### config.mk
export PLATFORM = ihp-sg13g2
export DESIGN_NAME = mul_div_sequencer_flat
export DESIGN_NICKNAME = d
export VERILOG_FILES = /design/src/rtl/mul_div_sequencer_if.sv /design/src/rtl/mul_div_sequencer.sv /design/src/flat_wrapper.sv
export SDC_FILE = /design/constraint.sdc
export NUM_CORES = 1
export LEC_CHECK = 0
export BUFFER_PORTS_ARGS = -buffer_cell sg13g2_buf_4
export CAP_MARGIN = 20
export CORE_MARGIN = 20
export CORE_UTILIZATION = 59
export CTS_CLUSTER_SIZE = 6
export DETAILED_ROUTE_END_ITERATION = 16
export GPL_TIMING_DRIVEN = 0
export HOLD_SLACK_MARGIN = 0.02
export PLACE_DENSITY = 0.82
export SYNTH_ARGS = -nofsm -noshare
export SYNTH_HDL_FRONTEND = slang
export SYNTH_SLANG_ARGS = --single-unit
export TNS_END_PERCENT = 5
### constraint.sdc
create_clock -name clk -period 3.27 [get_ports clk]
set_input_delay 0.1635 -clock clk [delete_from_list [all_inputs] [get_ports clk]]
set_output_delay 0.1635 -clock clk [all_outputs]
set_load 0.02 [all_outputs]
### src/rtl/mul_div_sequencer_if.sv
// Handshake and kernel-control bundle between the multiply/divide sequencer
// and the surrounding datapath/kernel logic.
interface mul_div_sequencer_if #(
    parameter int PARALLELISM = 32
);
    logic                   start;
    logic [2:0]             opCode;
    logic [PARALLELISM-1:0] multiplierIn;
    logic                   signSel;
    logic                   non0;
    logic [2:0]             opCodeOut;
    logic [1:0]             multDecisionBits;
    logic                   saveReminder;
    logic                   loadOperands;
    logic                   iterEnable;
    logic                   busy;
    logic                   done;
    logic [PARALLELISM-1:0] quotient;

    modport master (
        output start, opCode, multiplierIn, signSel, non0,
        input  opCodeOut, multDecisionBits, saveReminder, loadOperands,
               iterEnable, busy, done, quotient
    );

    modport slave (
        input  start, opCode, multiplierIn, signSel, non0,
        output opCodeOut, multDecisionBits, saveReminder, loadOperands,
               iterEnable, busy, done, quotient
    );
endinterface

### src/rtl/mul_div_sequencer.sv
// Control sequencer for a shared iterative multiply/divide datapath: schedules
// LOAD/ITERATE/SAVE_REM/DONE, recodes Booth pairs and converts signed-digit quotients.
module mul_div_sequencer #(
    parameter int PARALLELISM = 32,
    parameter int ITERATIONS  = PARALLELISM + 1
) (
    input  logic               clk,
    input  logic               rst,
    mul_div_sequencer_if.slave bus
);
    localparam int CNT_W = $clog2(ITERATIONS + 1);
    localparam logic [CNT_W-1:0] LAST_ITER = CNT_W'(ITERATIONS - 1);

    typedef enum logic [2:0] {
        IDLE     = 3'd0,
        LOAD     = 3'd1,
        ITERATE  = 3'd2,
        SAVE_REM = 3'd3,
        DONE     = 3'd4
    } state_t;

    state_t                 stateR;
    state_t                 nextStateS;
    logic [PARALLELISM:0]   mqR;
    logic                   mqPrevR;
    logic [PARALLELISM:0]   qPosR;
    logic [PARALLELISM:0]   qNegR;
    logic [CNT_W-1:0]       counterR;
    logic [2:0]             opCodeR;
    logic [PARALLELISM-1:0] quotientR;
    logic [PARALLELISM-1:0] qDiffS;
    logic                   isDivS;

    assign isDivS = opCodeR[2];
    // Only the low word of the modular difference is kept as the quotient
    assign qDiffS = PARALLELISM'(qPosR - qNegR);

    // State register
    always_ff @(posedge clk or posedge rst) begin
        if (rst) begin
            stateR <= IDLE;
        end else begin
            stateR <= nextStateS;
        end
    end

    // Next-state decode
    always_comb begin
        nextStateS = stateR;
        case (stateR)
            IDLE: begin
                if (bus.start) nextStateS = LOAD;
                else           nextStateS = IDLE;
            end
            LOAD:    nextStateS = ITERATE;
            ITERATE: begin
                if (counterR == LAST_ITER) nextStateS = SAVE_REM;
                else                       nextStateS = ITERATE;
            end
            SAVE_REM: nextStateS = DONE;
            DONE:     nextStateS = IDLE;
            default:  nextStateS = IDLE;
        endcase
    end

    // Operand, digit-accumulator, counter and quotient registers
    always_ff @(posedge clk or posedge rst) begin
        if (rst) begin
            mqR       <= '0;
            mqPrevR   <= 1'b0;
            qPosR     <= '0;
            qNegR     <= '0;
            counterR  <= '0;
            opCodeR   <= 3'b000;
            quotientR <= '0;
        end else begin
            case (stateR)
                IDLE: begin
                    if (bus.start) begin
                        opCodeR  <= bus.opCode;
                        mqR      <= bus.opCode[0] ? {1'b0, bus.multiplierIn}
                                                  : {bus.multiplierIn[PARALLELISM-1], bus.multiplierIn};
                        mqPrevR  <= 1'b0;
                        qPosR    <= '0;
                        qNegR    <= '0;
                        counterR <= '0;
                    end
                end
                LOAD: quotientR <= '0;
                ITERATE: begin
                    counterR <= counterR + CNT_W'(1);
                    if (isDivS) begin
                        qPosR <= {qPosR[PARALLELISM-1:0], bus.non0 & ~bus.signSel};
                        qNegR <= {qNegR[PARALLELISM-1:0], bus.non0 & bus.signSel};
                    end else begin
                        mqPrevR <= mqR[0];
                        mqR     <= {mqR[PARALLELISM], mqR[PARALLELISM:1]};
                    end
                end
                SAVE_REM: begin
                    if (isDivS) quotientR <= qDiffS;
                end
                default: ;
            endcase
        end
    end

    // Strobes and Booth pair decoded from the state register alone
    always_comb begin
        bus.loadOperands     = 1'b0;
        bus.iterEnable       = 1'b0;
        bus.saveReminder     = 1'b0;
        bus.done             = 1'b0;
        bus.multDecisionBits = 2'b00;
        case (stateR)
            LOAD:    bus.loadOperands = 1'b1;
            ITERATE: begin
                bus.iterEnable = 1'b1;
                if (!isDivS) bus.multDecisionBits = {mqR[0], mqPrevR};
                else         bus.multDecisionBits = 2'b00;
            end
            SAVE_REM: bus.saveReminder = 1'b1;
            DONE:     bus.done         = 1'b1;
            default:  ;
        endcase
    end

    assign bus.busy      = (stateR != IDLE);
    assign bus.opCodeOut = opCodeR;
    assign bus.quotient  = quotientR;
endmodule

### src/flat_wrapper.sv
// flat-port wrapper written by rule: the top's interface ports become plain ports
module mul_div_sequencer_flat 
#(
    parameter int PARALLELISM = 32,
    parameter int ITERATIONS  = PARALLELISM + 1
)
  (clk, rst, bus_start, bus_opCode, bus_multiplierIn, bus_signSel, bus_non0, bus_opCodeOut, bus_multDecisionBits, bus_saveReminder, bus_loadOperands, bus_iterEnable, bus_busy, bus_done, bus_quotient);
  mul_div_sequencer_if #(.PARALLELISM(PARALLELISM)) bus_i ();
  input  logic clk;
  input  logic rst;
  input wire logic [$bits(bus_i.start)-1:0] bus_start;
  input wire logic [$bits(bus_i.opCode)-1:0] bus_opCode;
  input wire logic [$bits(bus_i.multiplierIn)-1:0] bus_multiplierIn;
  input wire logic [$bits(bus_i.signSel)-1:0] bus_signSel;
  input wire logic [$bits(bus_i.non0)-1:0] bus_non0;
  output wire logic [$bits(bus_i.opCodeOut)-1:0] bus_opCodeOut;
  output wire logic [$bits(bus_i.multDecisionBits)-1:0] bus_multDecisionBits;
  output wire logic [$bits(bus_i.saveReminder)-1:0] bus_saveReminder;
  output wire logic [$bits(bus_i.loadOperands)-1:0] bus_loadOperands;
  output wire logic [$bits(bus_i.iterEnable)-1:0] bus_iterEnable;
  output wire logic [$bits(bus_i.busy)-1:0] bus_busy;
  output wire logic [$bits(bus_i.done)-1:0] bus_done;
  output wire logic [$bits(bus_i.quotient)-1:0] bus_quotient;
  assign bus_i.start = bus_start;
  assign bus_i.opCode = bus_opCode;
  assign bus_i.multiplierIn = bus_multiplierIn;
  assign bus_i.signSel = bus_signSel;
  assign bus_i.non0 = bus_non0;
  assign bus_opCodeOut = bus_i.opCodeOut;
  assign bus_multDecisionBits = bus_i.multDecisionBits;
  assign bus_saveReminder = bus_i.saveReminder;
  assign bus_loadOperands = bus_i.loadOperands;
  assign bus_iterEnable = bus_i.iterEnable;
  assign bus_busy = bus_i.busy;
  assign bus_done = bus_i.done;
  assign bus_quotient = bus_i.quotient;
  mul_div_sequencer #(.PARALLELISM(PARALLELISM), .ITERATIONS(ITERATIONS)) u_core (.clk(clk), .rst(rst), .bus(bus_i));
endmodule
### ihp-sg13g2_excerpts/config.mk
# From ihp-sg13g2/config.mk (excerpt)
# The design's config.mk overrides what is set with ?=.
export DONT_USE_CELLS += \
sg13g2_lgcp_1 \
sg13g2_sighold \
sg13g2_slgcp_1 \
sg13g2_dfrbp_2
export IO_PLACER_V ?= Metal2
export IO_PLACER_H ?= Metal3
export CORE_MARGIN ?= 17.5
export PLACE_DENSITY ?= 0.65
export MIN_ROUTING_LAYER    ?= Metal2
export MAX_ROUTING_LAYER    ?= Metal5
### ihp-sg13g2_excerpts/tech.lef
# From ihp-sg13g2/lef/sg13g2_tech.lef (excerpt)
LAYER Metal2
  TYPE ROUTING ;
  DIRECTION VERTICAL ;
  PITCH 0.48 ;
  WIDTH 0.20 ;
END Metal2
LAYER Metal3
  TYPE ROUTING ;
  DIRECTION HORIZONTAL ;
  PITCH 0.42 ;
  WIDTH 0.20 ;
END Metal3
LAYER Metal4
  TYPE ROUTING ;
  DIRECTION VERTICAL ;
  PITCH 0.48 ;
  WIDTH 0.20 ;
END Metal4
LAYER Metal5
  TYPE ROUTING ;
  DIRECTION HORIZONTAL ;
  PITCH 0.42 ;
  WIDTH 0.20 ;
END Metal5
# From ihp-sg13g2/lef/sg13g2_stdcell.lef (excerpt)
SITE CoreSite
  CLASS CORE ;
  SIZE 0.48 BY 3.78 ;
END CoreSite
### ihp-sg13g2_excerpts/setRC.tcl
# From ihp-sg13g2/setRC.tcl (excerpt)
# Resistance in kohm and capacitance in pF, per um of wire. Final timing uses extracted values instead.
set_layer_rc -layer Metal2 -resistance 2.53519E-03 -capacitance 1.69121E-04
set_layer_rc -layer Metal3 -resistance 1.54329E-03 -capacitance 1.82832E-04
set_layer_rc -layer Metal4 -resistance 6.31424E-04 -capacitance 1.66454E-04
set_layer_rc -layer Metal5 -resistance 6.84051E-04 -capacitance 8.57431E-05
set_wire_rc -signal -resistance 2.07259E-03 -capacitance 1.73072E-04
set_wire_rc -clock -resistance 2.48603E-03 -capacitance 1.44812E-04
### ihp-sg13g2_excerpts/cells.lib
/* An excerpt, not the whole library; the values are those that the flow read. It holds, for a
   selection of cell families, the type with the most instances after synthesis of the first run. It
   also covers part of the worst setup path after layout of the first run. Delay tables are given
   for some arcs of that path. Further tables are examples, with their first few index points only.
   Other cells, attributes and tables are omitted. */
/* ihp-sg13g2/lib/sg13g2_stdcell_typ_1p20V_25C.lib */
library (sg13g2_stdcell_typ_1p20V_25C) {
  delay_model : table_lookup;
  capacitive_load_unit (1,pf);
  leakage_power_unit : "1pW";
  time_unit : "1ns";
  voltage_unit : "1V";
  input_threshold_pct_fall : 50;
  input_threshold_pct_rise : 50;
  nom_temperature : 25;
  nom_voltage : 1.2;
  output_threshold_pct_fall : 50;
  output_threshold_pct_rise : 50;
  slew_lower_threshold_pct_fall : 20;
  slew_lower_threshold_pct_rise : 20;
  slew_upper_threshold_pct_fall : 80;
  slew_upper_threshold_pct_rise : 80;
  operating_conditions (sg13g2_stdcell_typ_1p20V_25C) {
    process : 1;
    temperature : 25;
    voltage : 1.2;
  }
  lu_table_template (TIMING_DELAY_7x7ds1) {
    variable_1 : input_net_transition;
    variable_2 : total_output_net_capacitance;
  }
  power_lut_template (passive_POWER_7x1ds1) {
    variable_1 : input_transition_time;
  }
  cell (sg13g2_a21oi_1) {
    area : 9.072;
    cell_leakage_power : 114.477;
    pin (Y) {
      direction : "output";
      function : "!((A1*A2)+B1)";
    }
    pin (A1) {
      direction : "input";
      capacitance : 0.00301392;
    }
    pin (A2) {
      direction : "input";
      capacitance : 0.00304949;
    }
    pin (B1) {
      direction : "input";
      capacitance : 0.00287829;
    }
  }
  cell (sg13g2_buf_4) {
    area : 14.5152;
    pin (X) {
      direction : "output";
      function : "A";
      timing () {
        related_pin : "A";
        timing_sense : positive_unate;
        timing_type : combinational;
        cell_rise (TIMING_DELAY_7x7ds1) {
          index_1 ("0.0186, 0.0966, 0.174, 0.3294, 0.6408, 1.263, 2.5074");
          index_2 ("0.001, 0.0936, 0.156, 0.2592, 0.432, 0.72, 1.2");
          values ( \
            "0.0708627, 0.146472, 0.190494, 0.262318, 0.382614, 0.582578, 0.915767", \
            "0.112562, 0.189354, 0.233147, 0.305124, 0.425221, 0.625319, 0.958699", \
            "0.142069, 0.221334, 0.264958, 0.336668, 0.456993, 0.657009, 0.989728", \
            "0.186016, 0.270647, 0.313167, 0.384914, 0.504516, 0.704125, 1.03711", \
            "0.250398, 0.343617, 0.387176, 0.458528, 0.576566, 0.774763, 1.10751", \
            "0.343592, 0.452729, 0.497676, 0.567669, 0.685707, 0.882699, 1.21466", \
            "0.476174, 0.609273, 0.659483, 0.731131, 0.84833, 1.04444, 1.3752" \
          );
        }
      }
    }
    pin (A) {
      direction : "input";
      capacitance : 0.00370215;
    }
  }
  cell (sg13g2_dfrbpq_1) {
    area : 48.9888;
    cell_leakage_power : 510.516;
    pin (Q) {
      direction : "output";
      function : "IQ";
    }
    pin (CLK) {
      direction : "input";
      capacitance : 0.00276968;
      internal_power () {
        rise_power (passive_POWER_7x1ds1) {
          index_1 ("0.0186, 0.0966, 0.174");
          values ( \
            "0.0110468, 0.0106605, 0.0106869" \
          );
        }
      }
    }
    pin (D) {
      direction : "input";
      capacitance : 0.00141962;
    }
    pin (RESET_B) {
      direction : "input";
      capacitance : 0.00508666;
    }
    ff (IQ,IQN) {
      clear : "RESET_B'";
      clocked_on : "CLK";
      next_state : "D";
    }
  }
  cell (sg13g2_inv_1) {
    area : 5.4432;
    cell_leakage_power : 63.0032;
    pin (Y) {
      direction : "output";
      function : "!(A)";
    }
    pin (A) {
      direction : "input";
      capacitance : 0.00286745;
    }
  }
  cell (sg13g2_nand4_1) {
    area : 10.8864;
    pin (Y) {
      direction : "output";
      function : "!(A*B*C*D)";
      timing () {
        related_pin : "B";
        timing_sense : negative_unate;
        timing_type : combinational;
        cell_fall (TIMING_DELAY_7x7ds1) {
          index_1 ("0.0186, 0.0966, 0.174, 0.3294, 0.6408, 1.263, 2.5074");
          index_2 ("0.001, 0.0234, 0.039, 0.0648, 0.108, 0.18, 0.3");
          values ( \
            "0.0712232, 0.249198, 0.371532, 0.573904, 0.912287, 1.4768, 2.41725", \
            "0.0971045, 0.281225, 0.404159, 0.607289, 0.945852, 1.51009, 2.45048", \
            "0.115536, 0.311595, 0.435433, 0.638403, 0.97753, 1.54208, 2.48256", \
            "0.142168, 0.366828, 0.495835, 0.701153, 1.0408, 1.60588, 2.54714", \
            "0.179651, 0.458491, 0.602686, 0.821321, 1.16821, 1.73442, 2.67545", \
            "0.235331, 0.597597, 0.774187, 1.02576, 1.4034, 1.98936, 2.93715", \
            "0.322433, 0.80121, 1.02814, 1.34115, 1.78887, 2.44142, 3.4374" \
          );
        }
      }
    }
    pin (A) {
      direction : "input";
      capacitance : 0.00287103;
    }
    pin (B) {
      direction : "input";
      capacitance : 0.00301034;
    }
    pin (C) {
      direction : "input";
      capacitance : 0.00302907;
    }
    pin (D) {
      direction : "input";
      capacitance : 0.00299934;
    }
  }
  cell (sg13g2_nor2_1) {
    area : 7.2576;
    cell_leakage_power : 82.9235;
    pin (Y) {
      direction : "output";
      function : "!(A+B)";
      timing () {
        related_pin : "A";
        timing_sense : negative_unate;
        timing_type : combinational;
        cell_rise (TIMING_DELAY_7x7ds1) {
          index_1 ("0.0186, 0.0966, 0.174, 0.3294, 0.6408, 1.263, 2.5074");
          index_2 ("0.001, 0.0234, 0.039, 0.0648, 0.108, 0.18, 0.3");
          values ( \
            "0.0419479, 0.172917, 0.262696, 0.410879, 0.65908, 1.07259, 1.76256", \
            "0.0656106, 0.20404, 0.294121, 0.442904, 0.691418, 1.10509, 1.79543", \
            "0.078468, 0.231196, 0.322426, 0.471306, 0.720053, 1.13415, 1.82326", \
            "0.0942048, 0.278964, 0.376611, 0.528871, 0.778382, 1.19248, 1.88214", \
            "0.113173, 0.354733, 0.468592, 0.635964, 0.89528, 1.31255, 2.0027", \
            "0.138483, 0.462657, 0.607311, 0.806095, 1.09842, 1.54006, 2.23976", \
            "0.171975, 0.607649, 0.801928, 1.06065, 1.41535, 1.92632, 2.68189" \
          );
        }
      }
    }
    pin (A) {
      direction : "input";
      capacitance : 0.00304068;
    }
    pin (B) {
      direction : "input";
      capacitance : 0.00291906;
    }
  }
  cell (sg13g2_o21ai_1) {
    area : 9.072;
    cell_leakage_power : 126.64;
    pin (Y) {
      direction : "output";
      function : "!((A1+A2)*B1)";
    }
    pin (A1) {
      direction : "input";
      capacitance : 0.00337155;
    }
    pin (A2) {
      direction : "input";
      capacitance : 0.0033406;
    }
    pin (B1) {
      direction : "input";
      capacitance : 0.00320963;
    }
  }
}
-- The excerpt's cells in the synthesized netlist of the first run
- instances and area (cell type ; number ; area (sq um)):
    dfrbpq_1 ; 142 ; 6956.4
    inv_1 ; 95 ; 517.1
    a21oi_1 ; 92 ; 834.6
    o21ai_1 ; 66 ; 598.8
    nor2_1 ; 65 ; 471.7
    nand4_1 ; 12 ; 130.6
    buf_4 ; 5 ; 72.6
    types not in the excerpt (25) ; 448 ; 4502.6
    total ; 925 ; 14084.5

-- Slew, load and delay along the final worst setup path of the first run
Extracted parasitics: loads include the wires, and delays are computed at the effective capacitance, not at the whole load.
- path kind: register to register
- launch clock arrival: 0.3655 ns
- arc by arc (cell type ; pins ; edge in and out ; wire delay to the input (ns) ; input transition (ns) ; load (pF) ; cell delay (ns)):
    dfrbpq_1 ; CLK->Q ; rise->rise ; 0.0000 ; 0.0240 ; 0.0036 ; 0.1664
    buf_1 ; A->X ; rise->rise ; 0.0000 ; 0.0264 ; 0.0113 ; 0.0830
    buf_1 ; A->X ; rise->rise ; 0.0001 ; 0.0542 ; 0.0355 ; 0.1640
    nand2b_1 ; A_N->Y ; rise->rise ; 0.0006 ; 0.1500 ; 0.0041 ; 0.1091
    buf_2 ; A->X ; rise->rise ; 0.0000 ; 0.0473 ; 0.0292 ; 0.1131
    and2_1 ; A->X ; rise->rise ; 0.0004 ; 0.0691 ; 0.0109 ; 0.1177
    nand4_1 ; B->Y ; rise->fall ; 0.0001 ; 0.0565 ; 0.0152 ; 0.1987
    nor2_1 ; A->Y ; fall->rise ; 0.0003 ; 0.1996 ; 0.0082 ; 0.1316
    nand4_1 ; D->Y ; rise->fall ; 0.0001 ; 0.1042 ; 0.0076 ; 0.1645
    and4_1 ; B->X ; fall->fall ; 0.0001 ; 0.1281 ; 0.0112 ; 0.1437
    o21ai_1 ; A2->Y ; fall->rise ; 0.0000 ; 0.0474 ; 0.0106 ; 0.1377
    buf_4 ; A->X ; rise->rise ; 0.0002 ; 0.1367 ; 0.0280 ; 0.1504
    o21ai_1 ; A1->Y ; rise->fall ; 0.0005 ; 0.0476 ; 0.0117 ; 0.1030
    nand4_1 ; A->Y ; fall->rise ; 0.0001 ; 0.0858 ; 0.0043 ; 0.0608
    nand3_1 ; B->Y ; rise->fall ; 0.0000 ; 0.0548 ; 0.0165 ; 0.1615
    xnor2_1 ; A->Y ; fall->fall ; 0.0003 ; 0.1567 ; 0.0036 ; 0.1360
    o21ai_1 ; A2->Y ; fall->rise ; 0.0000 ; 0.0536 ; 0.0027 ; 0.0838
- arrival time: 2.5934 ns
- required time: 3.5082 ns
- slack: 0.9148 ns

==> flow_metrics.tcl, run 1 <==
set metrics [dict create \
    status "finished, violations left" \
    failed_checks "fanout limit" \
    slew-limit-headroom_pct 88.4 \
    hold_slack_ns 0.0379 \
    syn_nets 965 \
    synth_common_cells "dfrbpq_1 (142), inv_1 (95), a21oi_1 (92)" \
    die_width_um 195 \
    grt_pass1_vias 7342 \
    powerDensity_mw_per_mm2 367 \
    holdCritPathClass "primary input to register" \
    grt_max_degree 17 \
    grt_use_total_pct 10.6 \
    period_needed_ns 2.36 \
    htreeDepth 5 \
    busiest_layer "Metal2" \
    ant_nets 0 \
    clock_sinks 142 \
    critical_path_class "register to register" \
    endpoint_kind "register" \
    wl_mm 29.9 \
    metal4_usage_pct 0.442 \
    crit_path_start "u_core.qNegR[22]$_DFFE_PP0P_" \
    worstPathMaxFanout 8 \
    antenna_found_initial 0 \
    synth_area_mm2 0.0141 \
    worst_pin_slew_ns 0.291 \
    ys_top_cells_by_area "dfrbpq_1 (49%), a21oi_1 (5.9%), a22oi_1 (5.2%)" \
    via_per_inst 6.25 \
    post-place-ws_ns 1.00 \
    row_count 40 \
    yosysTopAreaCell "dfrbpq_1" \
    finalSetupViolCount 0 \
    maxCapViolations 0 \
    cts-root-buf "buf_8" \
    synth_cells 925 \
    hold_path.startpoint "bus_multiplierIn[23]" \
    fmax_mhz 425 \
    finalCritPeriodShare_pct 72.0 \
    worstReg2RegStart "u_core.qNegR[22]$_DFFE_PP0P_" \
    drc 0 \
    use_metal3_pct 16.3 \
    ys_types 32 \
    place.gp.congestion 0.504 \
    hold_viol 0 \
    cts_buffers 49 \
    clk_latency_ns 0.37 \
    drtIter0Drc 548 \
    cp.arrival_ns 2.59 \
    core_area_mm2 0.0233 \
    dp_cells 1067 \
    area_growth_pct 26.5 \
    num_antenna_cells 0 \
    final.setup.tns_ns 0 \
    fin_cells 1163 \
    seq_area_frac_synth_pct 49.4 \
    grt_pass1_wl_mm 47.5 \
    final_util_pct 76.5 \
    die_area_mm2 0.0378 \
    vias 7272 \
    ys_warn_count 1 \
    slew_viol_final 0 \
    syn_area_per_cell_um2 15.2 \
    nets 1191 \
    fillCellCount 975 \
    io_buffer_count 81 \
    synth-seq-cells 142 \
    cts_tree "done" \
    fp.dieH_um 195 \
    peakVddDrop_uv 8240 \
    clk_transition_reported_paths_ns 0.03 \
    fin_ws_ns 0.915 \
    boundaryPins 82 \
    use_metal2_pct 26.7 \
    total_leakage_power_nw 491 \
    first_pass_iters 5 \
    yosysMostFrequentCell "dfrbpq_1" \
    hpwl_mm 21.0 \
    rsz0062_at_grt "false" \
    synth_ff_type "dfrbpq_1" \
    yosysTopAreaCellShare_pct 49.4 \
    gr-total-overflow 0 \
    critPathRequiredTime_ns 3.51 \
    wire_per_inst_um 25.7 \
    initial_core_util_pct 60.5 \
    fin_worst_skew_ns 0.00766 \
    drv_fanout 1 \
    cp-start-kind "register" \
    drive_gt1_share_pct 13.2 \
    nWellTaps 0 \
    cts_buffer_depth 3 \
    rrSetupSlack_ns 0.91 \
]
==> state kept, by name, indices dropped and copies added, names as in the netlist <==
signal / cells
u_core.mqR: 33
u_core.bus.quotient: 32
u_core.qNegR: 32
u_core.qPosR: 32
u_core.counterR: 6
u_core.bus.opCodeOut: 3
u_core.stateR: 3
u_core.mqPrevR: 1
==> placed cells by master, fill, tap and decap left out, types with 32 or more instances in the layout <==
cell	instances
buf_8	36
a21oi_1	92
buf_1	116
buf_4	86
nor2b_1	32
dfrbpq_1	142
dlygate4sd3_1	33
a22oi_1	67
inv_1	109
nor2_1	65
and2_1	48
nand2_1	59
o21ai_1	66
==> cell type report <==
class | count | area (um^2) | share of cell area [%]
flip-flops and latches | 142 | 6960 | 39.0
multi-input cells | 612 | 5950 | 33.4
repair buffers | 175 | 2160 | 12.1
clock buffers | 49 | 1500 | 8.44
plain buffers | 75 | 651 | 3.65
inverters | 96 | 524 | 2.94
clock inverters | 14 | 76.2 | 0.428
==> final timing paths <==
check / end / depth (start not counted)
max: u_core.bus.quotient[30]$_DFFE_PP0P_ / 16
min: u_core.mqR[23]$_DFFE_PP0P_ / 3
max reg2reg: u_core.bus.quotient[30]$_DFFE_PP0P_ / 16
min reg2reg: u_core.bus.quotient[15]$_DFFE_PP0P_ / 2
max in group asynchronous: u_core.bus.quotient[17]$_DFFE_PP0P_ / 5
min in group asynchronous: u_core.bus.quotient[23]$_DFFE_PP0P_ / 3
==> repair_timing <==
action,4_1_cts,5_1_grt
endpoints found under the setup margin,0,0
hold endpoints to repair,31,1
resized for setup,0,0
hold buffers,32,1
setup buffers,0,0
==> per-stage QoR <==
| step | power [mW] | cell area, um^2 |
|---|---|---|
| after floorplan | 3.83 | 14100 |
| after global placement | 4.24 | 15300 |
| after detailed placement | 4.37 | 15700 |
| after CTS | 6.50 | 17800 |
| after global routing | 6.83 | 17800 |
| final | 6.55 | 17800 |
==> worst max-delay path: stages (launching register included) <==
cell	delay (ns)
dfrbpq_1	0.17
buf_1	0.08
buf_1	0.16
nand2b_1	0.11
buf_2	0.11
and2_1	0.12
nand4_1	0.20
nor2_1	0.13
nand4_1	0.16
and4_1	0.14
o21ai_1	0.14
buf_4	0.15
o21ai_1	0.10
nand4_1	0.06
nand3_1	0.16
xnor2_1	0.14
o21ai_1	0.08
==> cells by family after synthesis <==
family	share of synthesized area, %
multiplexers	0.386
XOR/XNOR	5.05
flip-flops	49.4
AND/OR/NAND/NOR	19.0
buffers and inverters	8.35
AO/OA/AOI/OAI	17.8
==> routing by layer <==
layer,vias to the layer above,wire (um)
Metal1,3675,-
Metal4,3,1620
Metal3,268,12800
Metal5,-,35
Metal2,3326,15400
==> power by group <==
group / internal (mW) / switching [mW]
clock network: 1.46 / 0.632
registers: 2.77 / 0.114
logic: 0.599 / 0.966
total: 4.83 / 1.71
(Power assumes the default switching activity.)
==> run 2, diff against run 1 <==
==> constraint.sdc (replaced) <==
create_clock -name clk -period 2.3 [get_ports clk]
set_input_delay 0.115 -clock clk [delete_from_list [all_inputs] [get_ports clk]]
set_output_delay 0.115 -clock clk [all_outputs]
set_load 0.02 [all_outputs]
==> run 2 against run 1 <==
Effect of this change:
- the run still ends with fanout limit unresolved
- register-to-register slack got worse by 0.84 ns
- flip-flop and latch count unchanged
- sequential share of layout area down 0.59 points
- first-iteration DRC count down 8.8%
- critical path depth down 2
- critical path type unchanged
- combinational power up 46%
- highest routed layer unchanged
- largest power group unchanged
==> flow_metrics.tcl, run 2 (same netlist as run 1, synthesis figures left out) <==
set metrics [dict create \
    status "finished, violations left" \
    failed_checks "fanout limit" \
    final_common_cell "buf_1" \
    grt_use_total_pct 10.6 \
    maxCapViolations 0 \
    crit_path_start "u_core.qNegR[19]$_DFFE_PP0P_" \
    initial_core_util_pct 60.5 \
    critPathRequiredTime_ns 2.55 \
    grt_pass1_wl_mm 47.7 \
    wl_metal2_mm 15.6 \
    antenna_found_initial 0 \
    wl_mm 30.3 \
    worstHoldPathCells 3 \
    rsz0062_at_grt "true" \
    core_area_mm2 0.0233 \
    die_width_um 195 \
    ant_nets 0 \
    vias 7394 \
    nWellTaps 0 \
    drtIter0Drc 500 \
    post-place-ws_ns 0.0121 \
    largest_reg_flops 33 \
    hpwl_mm 21.0 \
    die_area_mm2 0.0378 \
    row_count 40 \
    first_pass_iters 5 \
    via_per_inst 6.20 \
    cts_buffers 49 \
    powerDensity_mw_per_mm2 518 \
    final_cell_mix "buf_1 (139), dfrbpq_1 (138), inv_1 (108)" \
    worstPathMaxFanout 5 \
    grt_max_degree 17 \
    total_leakage_power_nw 481 \
    slew-limit-headroom_pct 89.7 \
    worst_r2r_path_depth 14 \
    worst_pin_slew_ns 0.259 \
    drc 0 \
    drive_gt1_share_pct 13.8 \
    clk_latency_ns 0.37 \
    top_layer "Metal5" \
    fmax_mhz 450 \
    io_buffer_count 81 \
    boundaryPins 82 \
    critical_path_class "register to register" \
    drv_fanout 1 \
    hold_viol 0 \
    cp.arrival_ns 2.47 \
    clock_sinks 142 \
    slew_viol_final 0 \
    hold_end "u_core.stateR[0]$_DFF_PP0_" \
    fp.dieH_um 195 \
    nets 1220 \
    reg2reg_to "u_core.bus.quotient[29]$_DFFE_PP0P_" \
    cts_tree "done" \
    cts_buffer_depth 3 \
    rrSetupSlack_ns 0.08 \
    finalCritPeriodShare_pct 96.6 \
    grt_pass1_vias 7305 \
    place.gp.congestion 0.504 \
    period_needed_ns 2.22 \
    fin_worst_skew_ns 0.00665 \
    top_register "u_core.mqR" \
    dr_wl_metal3_mm 12.9 \
    final.setup.tns_ns 0 \
    holdCritPathClass "primary input to register" \
    cp-start-kind "register" \
    num_antenna_cells 0 \
    peakVddDrop_uv 9370 \
    finalSetupViolCount 0 \
    hold_path.startpoint "bus_start" \
    worstReg2RegStart "u_core.qNegR[19]$_DFFE_PP0P_" \
    fin_ws_ns 0.0772 \
    gr-total-overflow 0 \
    area_growth_pct 28.6 \
    endpoint_kind "register" \
    cts-root-buf "buf_8" \
    wl_metal4_mm 1.80 \
    htreeDepth 5 \
    wire_per_inst_um 25.4 \
    clk_transition_reported_paths_ns 0.03 \
]
## run 2: area by class of cell
class | count | area [um^2]
plain buffers | 73 | 642
clock buffers | 49 | 1500
clock inverters | 14 | 76.2
fillers | 948 | 5180
inverters | 96 | 526
multi-input cells | 612 | 5970
flip-flops and latches | 142 | 6960
repair buffers | 206 | 2430
## run 2: how the worst max path moves through the flow
stage	end	slack (ns)	depth (start not counted)
6_report	u_core.bus.quotient[29]$_DFFE_PP0P_	0.08	14
5_1_grt	u_core.bus.quotient[29]$_DFFE_PP0P_	-0.07	14
4_1_cts	u_core.bus.quotient[30]$_DFFE_PP0P_	0.00008	16
3_5_place_dp	u_core.bus.quotient[29]$_DFFE_PP0P_	0.01	13
3_3_place_gp	u_core.bus.quotient[29]$_DFFE_PP0P_	0.07	13
2_1_floorplan	u_core.bus.quotient[29]$_DFFE_PP0P_	0.36	14
## run 2: critical path, stage by stage (launching register included)
cell and delay, ns:
dfrbpq_1 0.18, buf_8 0.08, xor2_1 0.17, nor2_2 0.10, a221oi_1 0.26, nand4_1 0.17
and4_1 0.13, a221oi_1 0.13, o21ai_1 0.10, buf_4 0.11, o21ai_1 0.15, nand3_1 0.17
o21ai_1 0.16, a21o_1 0.14, nand3_1 0.06
## run 2: routing by layer
metal   track usage (%)  vias to the layer above
Metal5                0                        -
Metal4            0.698                        6
Metal3             16.2                      273
Metal2             26.7                     3393
Metal1                -                     3722
## run 2: power breakdown
part,switching [mW],internal (mW)
sequential,0.160,3.94
clock,0.926,2.08
combinational,1.39,0.878
total,2.48,6.90
## run 2: per-stage QoR
stage | utilization, % | instances | hold WS (ns) | total power, mW | cell area (um^2)
floorplan | - | 925 | 0.212 | 5.43 | 14100
global placement | 65.5 | 1006 | 0.273 | 6.01 | 15300
detailed placement | 67.5 | 1068 | 0.278 | 6.24 | 15700
CTS | 76.9 | 1170 | 0.0327 | 9.28 | 17900
global route | 77.8 | 1192 | 0.0465 | 9.77 | 18100
finish | 77.8 | 1192 | 0.0636 | 9.38 | 18100
## run 2: repair_timing
item	4_1_cts	5_1_grt
gates resized for setup	0	10
pin swaps	1	22
hold buffers	38	0
setup buffers	1	24
endpoints found under the setup margin	1	11
endpoints found under the hold margin	37	0
==> run 3, diff against run 2 <==
==> constraint.sdc (replaced) <==
create_clock -name clk -period 2.3 [get_ports clk]
set_input_delay 0.23 -clock clk [delete_from_list [all_inputs] [get_ports clk]]
set_output_delay 0.23 -clock clk [all_outputs]
set_load 0.02 [all_outputs]
==> run 3 against run 2 <==
Effect of this change:
- the flow still finishes with violations (fanout limit)
- setup slack better by 0.0056 ns
- sequential power about the same
- total power down 1.2%
- via count down 3.4%
- first-iteration DRC count down 8.0%
- largest power group unchanged
- clock-buffer cell count unchanged
- highest routed layer unchanged
- clock power about the same
- die area unchanged
- critical path depth unchanged
- core utilization down 2.5 points
- routed wire length down 6.2%
- global-route usage down 0.59 points
==> flow_metrics.tcl, run 3 (same netlist as run 1, synthesis figures left out) <==
set metrics [dict create \
    status "finished, violations left" \
    failed_checks "fanout limit" \
    finalCritPeriodShare_pct 96.4 \
    fin_cells 1156 \
    nWellTaps 0 \
    wl_mm 28.4 \
    die_area_mm2 0.0378 \
    drtIter0Drc 460 \
    hold_viol 0 \
    nets 1184 \
    finalSetupViolCount 0 \
    top_register "u_core.mqR" \
    peakVddDrop_uv 9820 \
    fmax_mhz 451 \
    htreeDepth 5 \
    fin_worst_skew_ns 0.00730 \
    clock_sinks 142 \
    drv_fanout 1 \
    dp_cells 1068 \
    cts_tree "done" \
    cp-start-kind "register" \
    hold_path.startpoint "bus_opCode[2]" \
    crit_path_start "u_core.qNegR[19]$_DFFE_PP0P_" \
    grt_pass1_wl_mm 45.3 \
    worstReg2RegStart "u_core.qNegR[19]$_DFFE_PP0P_" \
    cts_buffer_depth 3 \
    critPathRequiredTime_ns 2.55 \
    final_util_pct 75.2 \
    first_pass_iters 5 \
    cts_buffers 49 \
    cts-root-buf "buf_8" \
    total_leakage_power_nw 497 \
    area_growth_pct 24.4 \
    die_width_um 195 \
    worst_pin_slew_ns 0.258 \
    drive_gt1_share_pct 14.2 \
    critPathSlowestCell "a221oi_1" \
    wire_per_inst_um 24.6 \
    hold_slack_ns 0.0579 \
    crit_buf_inv 2 \
    fp.dieH_um 195 \
    crit_family "compound AO/OA/AOI/OAI gates" \
    boundaryPins 82 \
    slew_viol_final 0 \
    powerDensity_mw_per_mm2 529 \
    drc 0 \
    io_buffer_count 81 \
    worstPathMaxFanout 5 \
    final_common_cell "buf_1" \
    grt_use_total_pct 9.99 \
    clk_latency_ns 0.37 \
    antenna_found_initial 0 \
    grt_pass1_vias 7091 \
    endpoint_kind "register" \
    cp.arrival_ns 2.47 \
    period_needed_ns 2.22 \
    vias 7145 \
    clk_transition_reported_paths_ns 0.03 \
    cpPeakStageDelay_ns 0.26 \
    core_area_mm2 0.0233 \
    rsz0062_at_grt "true" \
    hpwl_mm 21.0 \
    holdCritPathClass "primary input to register" \
    initial_core_util_pct 60.5 \
    num_antenna_cells 0 \
    maxCapViolations 0 \
    via_per_inst 6.18 \
    slew-limit-headroom_pct 89.7 \
    place.gp.congestion 0.504 \
    critical_path_class "register to register" \
    gr-total-overflow 0 \
    largest_reg_flops 33 \
    ant_nets 0 \
    crit_chain "buf_8, xor2_1, nor2_2, a221oi_1, a221oi_1, or3_1, a221oi_1, o21ai_1, buf_4, o21ai_1, nand3_1, o21ai_1, a21o_1, nand3_1" \
    row_count 40 \
    final_cell_mix "buf_1 (139), dfrbpq_1 (138), inv_1 (108)" \
    grt_max_degree 17 \
]
==> run 3: cell count changes in the layout (fill, tap and decap cells not counted), sizes merged <==
| cell | change |
|---|---|
| dlygate4sd3 | -36 |
==> run 3: per-layer routing <==
metal | global-route usage, % | up-vias | routed length (um)
Metal1 | - | 3648 | -
Metal2 | 24.8 | 3274 | 14800
Metal3 | 15.9 | 215 | 12500
Metal4 | 0.244 | 8 | 1070
Metal5 | 0 | - | 78
==> run 3: power breakdown <==
part / internal [mW] / switching [mW] / total, mW
Clock: 2.08 / 0.906 / 2.98
Sequential: 3.94 / 0.148 / 4.09
Combinational: 0.844 / 1.34 / 2.19
Total: 6.87 / 2.40 / 9.27
==> run 3: stage by stage <==
stage,area (um^2),TNS [ns],total power [mW],setup WS (ns)
final,17500,0,9.27,0.0828
after floorplan,14100,0,5.43,0.363
after global routing,17500,-0.114,9.67,-0.0533
after detailed placement,15700,0,6.24,0.0121
after CTS,17300,0,9.24,0.0000826
after global placement,15300,0,6.01,0.0726
==> run 3: layout make-up <==
type                    instances  area (um^2)
flip-flops and latches        142         6960
clock buffers                  49         1500
multi-input cells             612         5970
repair buffers                170         1840
plain buffers                  73          642
inverters                      96          526
fillers                      1015         5770
clock inverters                14         76.2
==> run 3: final timing paths <==
kind	to	slack (ns)	cells after the start
setup reg to reg	u_core.bus.quotient[29]$_DFFE_PP0P_	0.08	14
max in group asynchronous	u_core.bus.quotient[15]$_DFFE_PP0P_	1.28	6
hold reg to reg	u_core.bus.quotient[20]$_DFFE_PP0P_	0.28	2
min in group asynchronous	u_core.qPosR[28]$_DFFE_PP0P_	0.26	3
setup / recovery	u_core.bus.quotient[29]$_DFFE_PP0P_	0.08	14
hold / removal	u_core.bus.opCodeOut[2]$_DFFE_PP0P_	0.06	2
==> run 3: timing repair <==
action | in CTS | in global routing
setup buffers | 1 | 24
hold buffers | 2 | 0
endpoints found under the hold margin | 1 | 0
gates resized for setup | 0 | 10
endpoints found under the setup margin | 1 | 10
pin swaps | 1 | 23
